## src/rtl/ins_fetch_ctrl.sv

```systemverilog
// Fetch sequencer for a 16-entry instruction file. It keeps an IR and hands it to decode over valid/ready.
// Define HALT_DETECT_EN to enable the HALT state, which is entered when HALT_OPCODE is fetched.
module ins_fetch_ctrl #(
  parameter int                   WORD_SIZE   = 8,
  parameter int                   INDEX_SIZE  = 4,
  parameter logic [WORD_SIZE-1:0] HALT_OPCODE = 8'hFF
) (
  input  logic                  clk,
  input  logic                  reset_n,
  input  logic                  start,
  output logic [INDEX_SIZE-1:0] prog_count,
  input  logic [WORD_SIZE-1:0]  ins_val,
  output logic [WORD_SIZE-1:0]  ir_out,
  output logic                  ir_valid,
  input  logic                  ir_ready,
  input  logic                  redirect,
  input  logic [INDEX_SIZE-1:0] redirect_addr,
  output logic                  busy,
  output logic                  halted
);

  typedef enum logic [1:0] {
    ST_IDLE = 2'd0,
    ST_RUN  = 2'd1,
    ST_HALT = 2'd2
  } state_t;

  state_t                  state_reg, state_next;
  logic [INDEX_SIZE-1:0]   pc_reg, pc_next;
  logic [WORD_SIZE-1:0]    ir_reg, ir_next;
  logic                    valid_reg, valid_next;
  logic                    load;

  // A redirect always wins over a load, so the instruction on the bus during a redirect is dropped.
  assign load = (!valid_reg || ir_ready) && !redirect;

  always_ff @(posedge clk or negedge reset_n) begin
    if (!reset_n) begin
      state_reg <= ST_IDLE;
      pc_reg    <= '0;
      ir_reg    <= '0;
      valid_reg <= 1'b0;
    end else begin
      state_reg <= state_next;
      pc_reg    <= pc_next;
      ir_reg    <= ir_next;
      valid_reg <= valid_next;
    end
  end

  always_comb begin
    state_next = state_reg;
    pc_next    = pc_reg;
    ir_next    = ir_reg;
    valid_next = valid_reg;
    case (state_reg)
      ST_IDLE: begin
        pc_next    = '0;
        valid_next = 1'b0;
        if (start) state_next = ST_RUN;
      end
      ST_RUN: begin
        if (redirect) begin
          pc_next    = redirect_addr;
          valid_next = 1'b0;
        end else if (load) begin
          ir_next    = ins_val;
          valid_next = 1'b1;
`ifdef HALT_DETECT_EN
          // The halt instruction is still issued, but the PC stays on it.
          if (ins_val == HALT_OPCODE) state_next = ST_HALT;
          else                        pc_next    = pc_reg + INDEX_SIZE'(1);
`else
          pc_next = pc_reg + INDEX_SIZE'(1);
`endif
        end
      end
`ifdef HALT_DETECT_EN
      ST_HALT: begin
        if (start) begin
          state_next = ST_RUN;
          pc_next    = '0;
          valid_next = 1'b0;
        end else if (ir_ready) begin
          valid_next = 1'b0;
        end
      end
`endif
      default: state_next = ST_IDLE;
    endcase
  end

  assign prog_count = pc_reg;
  assign ir_out     = ir_reg;
  assign ir_valid   = valid_reg;
  assign busy       = (state_reg == ST_RUN);
`ifdef HALT_DETECT_EN
  assign halted     = (state_reg == ST_HALT);
`else
  assign halted     = 1'b0;
`endif

endmodule

```

## config.mk

```make
export PLATFORM = ihp-sg13g2
export DESIGN_NAME = ins_fetch_ctrl
export DESIGN_NICKNAME = d
export VERILOG_FILES = /design/src/rtl/ins_fetch_ctrl.sv
export SDC_FILE = /design/constraint.sdc
export NUM_CORES = 1
export LEC_CHECK = 0
export BUFFER_PORTS_ARGS = -buffer_cell sg13g2_buf_2
export CORE_AREA = 17 17 80 83
export DETAILED_ROUTE_END_ITERATION = 10
export DIE_AREA = 0 0 97 100
export GPL_TIMING_DRIVEN = 0
export SLEW_MARGIN = 20
export SYNTH_ARGS = -nofsm -noshare
export SYNTH_HDL_FRONTEND = slang
export SYNTH_SLANG_ARGS = --single-unit
```

## constraint.sdc

```tcl
create_clock -name clk -period 1.3 [get_ports clk]
set_clock_uncertainty 0.15 [all_clocks]
set_input_delay 0.065 -clock clk [delete_from_list [all_inputs] [get_ports clk]]
set_output_delay 0.065 -clock clk [all_outputs]
set_load 0.005 [all_outputs]
```

==> key figures, run 1 <==
Routing
  – DR pass1 iterations: 2
  – DRC viols: 0
  – DR iter-0 viols: 21
  – Final Routed Wirelength: 2.49 mm
  – Routed length per instance: 24.1 um
  – Vias: 536
  – Vias per cell: 5.20
  – Post-route ant nets: 0

Final layout
  – Synth-to-Final Area Change: 48.7%
  – Layout cell share with drive strength beyond 1: 36.9%
  – Most common cell after layout, fill and taps aside: buf_2
  – Ant. Diodes: 0
  – Most frequent cells in the layout: buf_2, dlygate4sd3_1, dfrbpq_1
  – Finished layout cell area: 1710 um^2
  – Utilization after layout: 45.4%
  – Filler cell count: 221
  – Max reg flops: 8
  – Nets: 122

Global routing
  – Global-route usage over all layers: 3.92%
  – Vias in the first global route: 609
  – Largest net degree at the start of global routing: 9
  – Gr ovfl total: 0
  – First-pass GRT wire length: 4.01 mm
  – Initial antenna violation count: 0

STA
  – Min Tclk post-route: 1210 ps
  – Setup-failing EPs final: 0
  – Period Utilization, post-route: 93.0%
  – Max-fanout violation count: 0
  – Slew @ Worst Pin: 220 ps
  – Setup TNS: 0 ps
  – RSZ-0062 raised after global routing: no
  – Final hold vios: 0
  – Relative slew margins: 91.2%
  – Max Fclk: 0.828 GHz
  – Slew Limit Fails: 0

CTS
  – Root buf cell: buf_2
  – CTS tree: done
  – H-tree levels: 1
  – Clock Sinks: 14
  – CTS Buf Count: 3
  – Max Buffers Root-to-Sink: 2
  – Worst skew pair latency: 170 ps
  – Clock Pin Slew Worst Setup and Hold Paths: 80 ps

Setup path
  – CP arrival: 1120 ps
  – Reg2reg setup slack: 140 ps
  – CP required: 1220 ps
  – Crit. End Element: register
  – Critical path startpoint category: primary input
  – Max Fanout on Critical Path: 6
  – CP Class: primary input to register

Placed design
  – IO Port Bufs: 30
  – GP Congestion: 0.476
  – Placed inst area: 1440 um^2
  – Post-DP HPWL: 1.91 mm

Floorplanning
  – Core ar.: 3770 um^2
  – Initial core utilization: 30.5%
  – Num ports: 32
  – TAP cells: 0
  – Row cnt: 16
  – Die Height: 100 um
  – Die Wd: 97 um
  – Die area: 9700 um^2

Synthesis
  – Post-synthesis cell count: 53
  – Post-synthesis xor/xnor area fraction: 1.26%
  – Compound-Gate Fraction of Synth Area: 5.98%
  – Share of the synthesized area in the top cell type: 59.5%
  – Syn_area_per_cell: 21.7 um^2
  – Simple-gate share of the synthesized area: 16.4%
  – Yosys warns: 1
  – Synth area leaders: dfrbpq_1, mux2_1, and4_1
  – Mux cell area share after synthesis: 12.6%
  – Sequential fraction of the synthesis area: 59.5%
  – Syn Nets: 70
  – Unique masters post-synth: 23
  – Yosys reg bits: 14
  – Netlist Area Pre-Place: 1150 um^2
  – Post-synth top area cell: dfrbpq_1
  – Largest family of logic cells by synthesized area: simple AND/OR/NAND/NOR gates

Hold path
  – Worst Hold Class: primary input to register

Job
  – Max-cap violations: 0

Run status
  – Outcome: finished clean

Power
  – Leak: 0.144 uW
  – Power per Cell Area: 552 nW/um^2
  – VDD IR max: 2.45 mV
[cell usage after synthesis]
cell type  instances
a21o_1             1
a21oi_1            2
a22oi_1            1
and2_1             3
and4_1             2
buf_1              1
buf_8              1
dfrbpq_1          14
inv_1              2
mux2_1             8
nand2_1            1
nand2b_2           1
nand3_1            1
nand3b_1           1
nand4_1            1
nor2b_1            2
nor2b_2            1
nor3_1             2
o21ai_1            3
or2_1              2
or2_2              1
tielo              1
xnor2_1            1
[cell families (layout without fill, tap and decap cells)]
group / after synthesis / in the layout
multiplexers: 8 / 8
other: 1 / 1
buffers and inverters: 4 / 54
AO/OA/AOI/OAI: 7 / 7
AND/OR/NAND/NOR: 18 / 18
XOR/XNOR: 1 / 1
flip-flops: 14 / 14
[report_power, final]
group | internal (uW) | switching (uW)
Clock | 46.5 | 83.0
Combinational | 110 | 56.9
Sequential | 627 | 22.2
[per-stage QoR]
stage | setup WS (ps) | hold slack [ps] | total power, uW | instances
after floorplan | 315 | -16.8 | 720 | 53
after global placement | 232 | 80.1 | 793 | 83
after detailed placement | 216 | 82.4 | 798 | 85
after CTS | 76.1 | 119 | 950 | 103
after global routing | 6.68 | 129 | 989 | 103
final | 91.6 | 116 | 946 | 103
[final timing paths]
path,from,end,depth (start not counted)
min in group asynchronous,reset_n,state_reg[0],2
max,redirect,prog_count[0],6
min reg2reg,ir_out[5],ir_out[5],1
max reg2reg,ir_valid,prog_count[0],4
max in group asynchronous,reset_n,ir_out[6],3
min,ir_ready,prog_count[3],4
[final cells by class]
class	instances	area, um^2	share of cell area, %
tie	1	7.26	0.424
clock buffer	3	27.2	1.59
timing repair buffer	47	532	31.0
sequential	14	688	40.1
inverter	2	10.9	0.636
multi-input combinational	34	417	24.4
buffer	2	30.8	1.80
[worst max-delay path, stage by stage]
cell           delay, ps
dlygate4sd3_1        360
buf_2                100
nor2b_2              100
inv_1                 50
o21ai_1               80
dlygate4sd3_1        370
[repair_timing]
item / in CTS / in global routing
endpoints found under the hold margin: 14 / 0
setup buffers: 0 / 0
resized for setup: 0 / 1
hold buffers: 15 / 0
setup endpoints to repair: 0 / 1
[per-layer routing]
metal	global-route usage, %	vias to the layer above	wire (um)
Metal1	-	298	-
Metal3	6.23	0	1240
Metal4	0	0	0
Metal2	10.0	238	1250
Metal5	0	-	0
(Power assumes the default switching activity.)
==> run 2, diff against run 1 <==
--- a/config.mk
+++ b/config.mk
@@ -6,10 +6,9 @@
 export NUM_CORES = 1
 export LEC_CHECK = 0
 export BUFFER_PORTS_ARGS = -buffer_cell sg13g2_buf_2
-export CORE_AREA = 17 17 80 83
+export CORE_AREA = 18 18 81 84
 export DETAILED_ROUTE_END_ITERATION = 10
-export DIE_AREA = 0 0 97 100
-export GPL_TIMING_DRIVEN = 0
+export DIE_AREA = 0 0 99 102
 export SLEW_MARGIN = 20
 export SYNTH_ARGS = -nofsm -noshare
 export SYNTH_HDL_FRONTEND = slang
==> run 2 against run 1 <==
  * Cell count fell by 1.9%
  * Hold slack improved by 2.5 ps
  * Fmax fell by 1.0%
  * Critical path type unchanged
==> key figures, run 2 (synthesized netlist as in run 1, its figures left out) <==
Run status
  – Outcome: finished clean (unchanged)

Power
  – Power per Cell Area: 557 nW/um^2 (was 552 nW/um^2)
  – VDD IR max: 2.04 mV (was 2.45 mV)
  – Leak: 0.160 uW (was 0.144 uW)

Setup path
  – Crit. End Element: register (unchanged)
  – Slowest-stage cell, CP: dlygate4sd3_1 (unchanged)
  – Critical path startpoint category: primary input (unchanged)
  – CP required: 1210 ps (was 1220 ps)
  – CP Class: primary input to register (unchanged)
  – CP arrival: 1140 ps (was 1120 ps)
  – Reg2Reg Depth: 4 (unchanged)
  – CP Cell Sequence: dlygate4sd3_1 > buf_2 > nor2b_2 > inv_1 > o21ai_1 > dlygate4sd3_1 (unchanged)
  – Crit path top cell by count: dlygate4sd3_1 (unchanged)
  – Max Fanout on Critical Path: 6 (unchanged)
  – Highest cell delay on the worst timing path: 380 ps (was 370 ps)

CTS
  – Setup Fix Bufs, Post-CTS: 0 (unchanged)
  – Max Buffers Root-to-Sink: 2 (unchanged)
  – Worst skew pair latency: 170 ps (about the same)
  – Clock Sinks: 14 (unchanged)
  – Clock Pin Slew Worst Setup and Hold Paths: 80 ps (about the same)
  – CTS tree: done (unchanged)
  – H-tree levels: 1 (unchanged)
  – Root buf cell: buf_2 (unchanged)
  – CTS Buf Count: 3 (unchanged)

Final layout
  – Footprint of the multi-input gates: 417 um^2 (unchanged)
  – Ant. Diodes: 0 (unchanged)
  – Most frequent cells in the layout: buf_2, dlygate4sd3_1, dfrbpq_1 (unchanged)
  – Max reg flops: 8 (unchanged)
  – Synth-to-Final Area Change: 46.6% (was 48.7%)
  – Reg area: 686 um^2 (was 688 um^2)
  – Most common cell after layout, fill and taps aside: buf_2 (unchanged)
  – Layout cell share with drive strength beyond 1: 35.6% (was 36.9%)
  – Nets: 120 (was 122)
  – Filler cell count: 237 (was 221)
  – Finished layout cell area: 1690 um^2 (was 1710 um^2)

Global routing
  – Metal3 Use GR: 6.24% (was 6.23%)
  – Vias in the first global route: 595 (was 609)
  – Global-route usage over all layers: 3.60% (was 3.92%)
  – GR Util Metal2: 8.32% (was 10.0%)
  – Initial antenna violation count: 0 (unchanged)
  – First-pass GRT wire length: 3.95 mm (was 4.01 mm)
  – GRT Metal4 Usage: 0% (unchanged)
  – Largest net degree at the start of global routing: 9 (unchanged)
  – Gr ovfl total: 0 (unchanged)
  – Most used routing layer: Metal2 (unchanged)

STA
  – Max Fclk: 0.819 GHz (was 0.828 GHz)
  – Period Utilization, post-route: 93.9% (was 93.0%)
  – Setup-failing EPs final: 0 (unchanged)
  – Relative slew margins: 90.9% (was 91.2%)
  – Max-fanout violation count: 0 (unchanged)
  – Slew Limit Fails: 0 (unchanged)
  – Min Tclk post-route: 1220 ps (was 1210 ps)
  – Setup TNS: 0 ps (unchanged)
  – Final hold vios: 0 (unchanged)
  – RSZ-0062 raised after global routing: no (unchanged)
  – Slew @ Worst Pin: 228 ps (was 220 ps)

Floorplanning
  – Die Height: 102 um (was 100 um)
  – Initial core utilization: 28.7% (was 30.5%)
  – Core ar.: 4010 um^2 (was 3770 um^2)
  – Die area: 10100 um^2 (was 9700 um^2)
  – Num ports: 32 (unchanged)
  – Row cnt: 17 (was 16)
  – Die Wd: 99 um (was 97 um)
  – TAP cells: 0 (unchanged)

Routing
  – Vias: 537 (was 536)
  – Routed length per instance: 25.3 um (was 24.1 um)
  – DR iter-0 viols: 51 (was 21)
  – DRC viols: 0 (unchanged)
  – Vias per cell: 5.32 (was 5.20)
  – Final Routed Wirelength: 2.56 mm (was 2.49 mm)
  – Post-route ant nets: 0 (unchanged)
  – DR pass1 iterations: 4 (was 2)

Placed design
  – Placed inst area: 1400 um^2 (was 1440 um^2)
  – IO Port Bufs: 30 (unchanged)
  – GP Congestion: 0.479 (was 0.476)

Job
  – Max-cap violations: 0 (unchanged)

Hold path
  – Hold depth: 4 (unchanged)
  – Worst Hold Class: primary input to register (unchanged)
==> run 2: power breakdown <==
group | switching, uW | internal (uW)
logic | 55.5 | 107
registers | 22.5 | 627
clock network | 81.8 | 46.5
total | 160 | 781
==> run 2: what timing repair did <==
action,CTS,global route
endpoints found under the hold margin,20,0
hold buffers,16,0
endpoints found under the setup margin,0,0
gates resized for setup,0,0
==> run 2: worst paths after layout <==
check | start | endpoint | slack, ps
max in group asynchronous | reset_n | ir_out[7] | 360
setup / recovery | redirect | prog_count[0] | 80
setup reg to reg | state_reg[0] | prog_count[0] | 90
hold / removal | ir_ready | prog_count[3] | 120
min in group asynchronous | reset_n | ir_out[2] | 340
hold reg to reg | ir_out[3] | ir_out[3] | 180
==> run 2: worst max-delay path, delay by kind of cell <==
kind                   cells  cell delay, ps
AO/OA/AOI/OAI              1              90
AND/OR/NAND/NOR            1              90
buffers and inverters      4             890
==> run 2: per-layer routing <==
metal | up-vias | wire length [um]
Metal5 | - | 0
Metal4 | 0 | 8
Metal3 | 5 | 1250
Metal2 | 242 | 1300
Metal1 | 290 | -
==> run 2: cell type report <==
type | instances | area share, %
Clock buffer | 3 | 1.61
Multi-Input combinational cell | 34 | 24.7
Sequential cell | 14 | 40.6
Inverter | 2 | 0.644
Timing Repair Buffer | 47 | 32.0
Tie cell | 1 | 0.430
==> run 2: per-stage QoR <==
stage | hold WS, ps | setup slack (ps) | power (uW) | std cells | util [%]
6_report | 118 | 79.1 | 941 | 101 | 42.1
5_1_grt | 144 | 35.7 | 982 | 101 | 42.1
4_1_cts | 110 | 97.2 | 947 | 101 | 42.1
3_5_place_dp | 79.5 | 152 | 792 | 82 | 34.9
3_3_place_gp | 85.3 | 208 | 790 | 82 | 34.9
2_1_floorplan | -16.8 | 315 | 720 | 53 | -
==> run 3, diff against run 2 <==
--- a/config.mk
+++ b/config.mk
@@ -5,7 +5,7 @@
 export SDC_FILE = /design/constraint.sdc
 export NUM_CORES = 1
 export LEC_CHECK = 0
-export BUFFER_PORTS_ARGS = -buffer_cell sg13g2_buf_2
+export BUFFER_PORTS_ARGS = -buffer_cell sg13g2_buf_1
 export CORE_AREA = 18 18 81 84
 export DETAILED_ROUTE_END_ITERATION = 10
 export DIE_AREA = 0 0 99 102
==> run 3 against run 2 <==
  * Worst setup slack improved by 20 ps
  * Critical path depth decreased by 1
  * Wire length decreased by 6.0%
  * Via count decreased by 2.0%
  * Fmax increased by 1.7%
  * Hold slack got worse by 65 ps
  * Critical endpoint is now ir_out[0]
==> key figures, run 3 (synthesized netlist as in run 1, its figures left out) <==
Job
  – Max-cap violations: 0 (unchanged)

STA
  – Setup TNS: 0 ps (unchanged)
  – Setup-failing EPs final: 0 (unchanged)
  – Min Tclk post-route: 1200 ps (was 1220 ps)
  – Final hold vios: 0 (unchanged)
  – Max Fclk: 0.833 GHz (was 0.819 GHz)
  – Max-fanout violation count: 0 (unchanged)
  – Slew @ Worst Pin: 216 ps (was 228 ps)
  – Relative slew margins: 91.4% (was 90.9%)
  – Period Utilization, post-route: 92.4% (was 93.9%)
  – Slew Limit Fails: 0 (unchanged)
  – RSZ-0062 raised after global routing: no (unchanged)

Routing
  – DR iter-0 viols: 25 (was 51)
  – Final Routed Wirelength: 2.40 mm (was 2.56 mm)
  – DR pass1 iterations: 3 (was 4)
  – Post-route ant nets: 0 (unchanged)
  – Vias per cell: 5.31 (was 5.32)
  – Routed length per instance: 24.3 um (was 25.3 um)
  – DRC viols: 0 (unchanged)
  – Vias: 526 (was 537)

Final layout
  – Most common cell after layout, fill and taps aside: buf_1 (was buf_2)
  – Reg area: 686 um^2 (unchanged)
  – Ant. Diodes: 0 (unchanged)
  – Footprint of the multi-input gates: 417 um^2 (unchanged)
  – Most frequent cells in the layout: buf_1, dlygate4sd3_1, dfrbpq_1 (was buf_2, dlygate4sd3_1, dfrbpq_1)
  – Filler cell count: 251 (was 237)
  – Nets: 118 (was 120)
  – Utilization after layout: 40.0% (was 42.1%)
  – Max reg flops: 8 (unchanged)
  – Layout cell share with drive strength beyond 1: 7.07% (was 35.6%)
  – Synth-to-Final Area Change: 39.2% (was 46.6%)
  – Post-route insts no fill: 99 (was 101)

Power
  – Leak: 0.160 uW (about the same)
  – VDD IR max: 1.46 mV (was 2.04 mV)
  – Switching power of the nets: 155 uW (was 160 uW)
  – Power per Cell Area: 570 nW/um^2 (was 557 nW/um^2)
  – Logic pwr share: 15.3% (was 17.3%)
  – Switching share of total power: 16.9% (was 17.0%)
  – Clk pwr share: 13.8% (was 13.7%)
  – P_int: 760 uW (was 781 uW)
  – Sequential share of power: 70.9% (was 69.0%)

Global routing
  – Gr ovfl total: 0 (unchanged)
  – Initial antenna violation count: 0 (unchanged)
  – Vias in the first global route: 585 (was 595)
  – Largest net degree at the start of global routing: 9 (unchanged)
  – Global-route usage over all layers: 3.56% (was 3.60%)
  – First-pass GRT wire length: 3.95 mm (about the same)

Setup path
  – CP Class: primary input to register (unchanged)
  – Critical path startpoint category: primary input (unchanged)
  – Slowest-stage cell, CP: dlygate4sd3_1 (unchanged)
  – CP required: 1210 ps (about the same)
  – CP bufs+invs: 2 (was 4)
  – Reg2reg setup slack: 140 ps (was 90 ps)
  – Max Fanout on Critical Path: 8 (was 6)
  – CP delay by family, top: buffers and inverters (unchanged)
  – CP Cell Sequence: dlygate4sd3_1 > buf_1 > nor2b_2 > and2_1 > mux2_1 (was dlygate4sd3_1 > buf_2 > nor2b_2 > inv_1 > o21ai_1 > dlygate4sd3_1)
  – Highest cell delay on the worst timing path: 360 ps (was 380 ps)
  – CP arrival: 1110 ps (was 1140 ps)
  – FF-to-FF Start: state_reg[0] (unchanged)
  – Crit. End Element: register (unchanged)
  – Crit. Startpoint: redirect (unchanged)
  – Reg2reg end: ir_out[0] (was prog_count[0])
  – Reg2Reg Depth: 3 (was 4)

Hold path
  – Worst Hold Class: primary input to asynchronous set/reset pin (was primary input to register)

Floorplanning
  – Die area: 10100 um^2 (unchanged)
  – Row cnt: 17 (unchanged)
  – Die Height: 102 um (unchanged)
  – Num ports: 32 (unchanged)
  – Initial core utilization: 28.7% (unchanged)
  – Die Wd: 99 um (unchanged)
  – Core ar.: 4010 um^2 (unchanged)
  – TAP cells: 0 (unchanged)

CTS
  – Clock Sinks: 14 (unchanged)
  – Root buf cell: buf_2 (unchanged)
  – Max Buffers Root-to-Sink: 2 (unchanged)
  – CTS tree: done (unchanged)
  – Clock Pin Slew Worst Setup and Hold Paths: 70 ps (was 80 ps)
  – H-tree levels: 1 (unchanged)
  – Worst skew pair latency: 170 ps (about the same)
  – Setup Fix Bufs, Post-CTS: 0 (unchanged)
  – CTS Buf Count: 3 (unchanged)

Placed design
  – Post-DP HPWL: 1.94 mm
  – IO Port Bufs: 30 (unchanged)
  – GP Congestion: 0.480 (was 0.479)
  – Placed Instances: 82 (unchanged)

Run status
  – Outcome: finished clean (unchanged)
-- run 3: what timing repair did --
action | in CTS | in global routing
endpoints found under the hold margin | 14 | 0
hold buffers | 14 | 0
gates resized for setup | 0 | 0
-- run 3: per-stage QoR --
step	setup slack (ps)	area (um^2)	power [uW]	hold WS, ps
2_1_floorplan	315	1150	720	-16.8
3_5_place_dp	147	1350	777	85.0
3_3_place_gp	206	1350	774	82.3
6_report	99.3	1600	915	53.6
5_1_grt	55.1	1600	959	55.1
4_1_cts	85.3	1600	922	50.5
-- run 3: layout make-up --
| class | instances | share of cell area (%) |
|---|---|---|
| multi-input cells | 34 | 26.0 |
| flip-flops and latches | 14 | 42.8 |
| tie cells | 1 | 0.452 |
| inverters | 2 | 0.679 |
| clock buffers | 3 | 1.70 |
| repair buffers | 45 | 28.4 |
-- run 3: how the worst max path moves through the flow --
stage | endpoint | slack (ps) | depth (start not counted)
final | ir_out[0] | 100 | 5
after global routing | ir_out[6] | 60 | 3
after CTS | ir_out[0] | 90 | 5
after detailed placement | ir_out[0] | 150 | 3
after global placement | ir_out[6] | 210 | 3
after floorplan | ir_out[0] | 320 | 4
-- run 3: worst reg2reg max path, delay by kind of cell, from the launching register on --
kind             cells  stage delay [ps]
AND/OR/NAND/NOR      2              430
flip-flops           1              260
multiplexers         1              210
-- run 3: layer usage --
metal / vias up / global-route usage [%] / wire length, um
Metal1: 288 / - / -
Metal2: 238 / 8.37 / 1120
Metal3: 0 / 6.06 / 1290
Metal4: 0 / 0 / 0
Metal5: - / 0 / 0
-- run 3: power by group through the flow --
stage	Sequential [uW]	Clock, uW	Combinational (uW)
2_1_floorplan	658	0	62.2
3_3_place_gp	659	0	115
3_5_place_dp	661	0	116
4_1_cts	649	131	142
5_1_grt	654	149	156
6_report	649	126	140
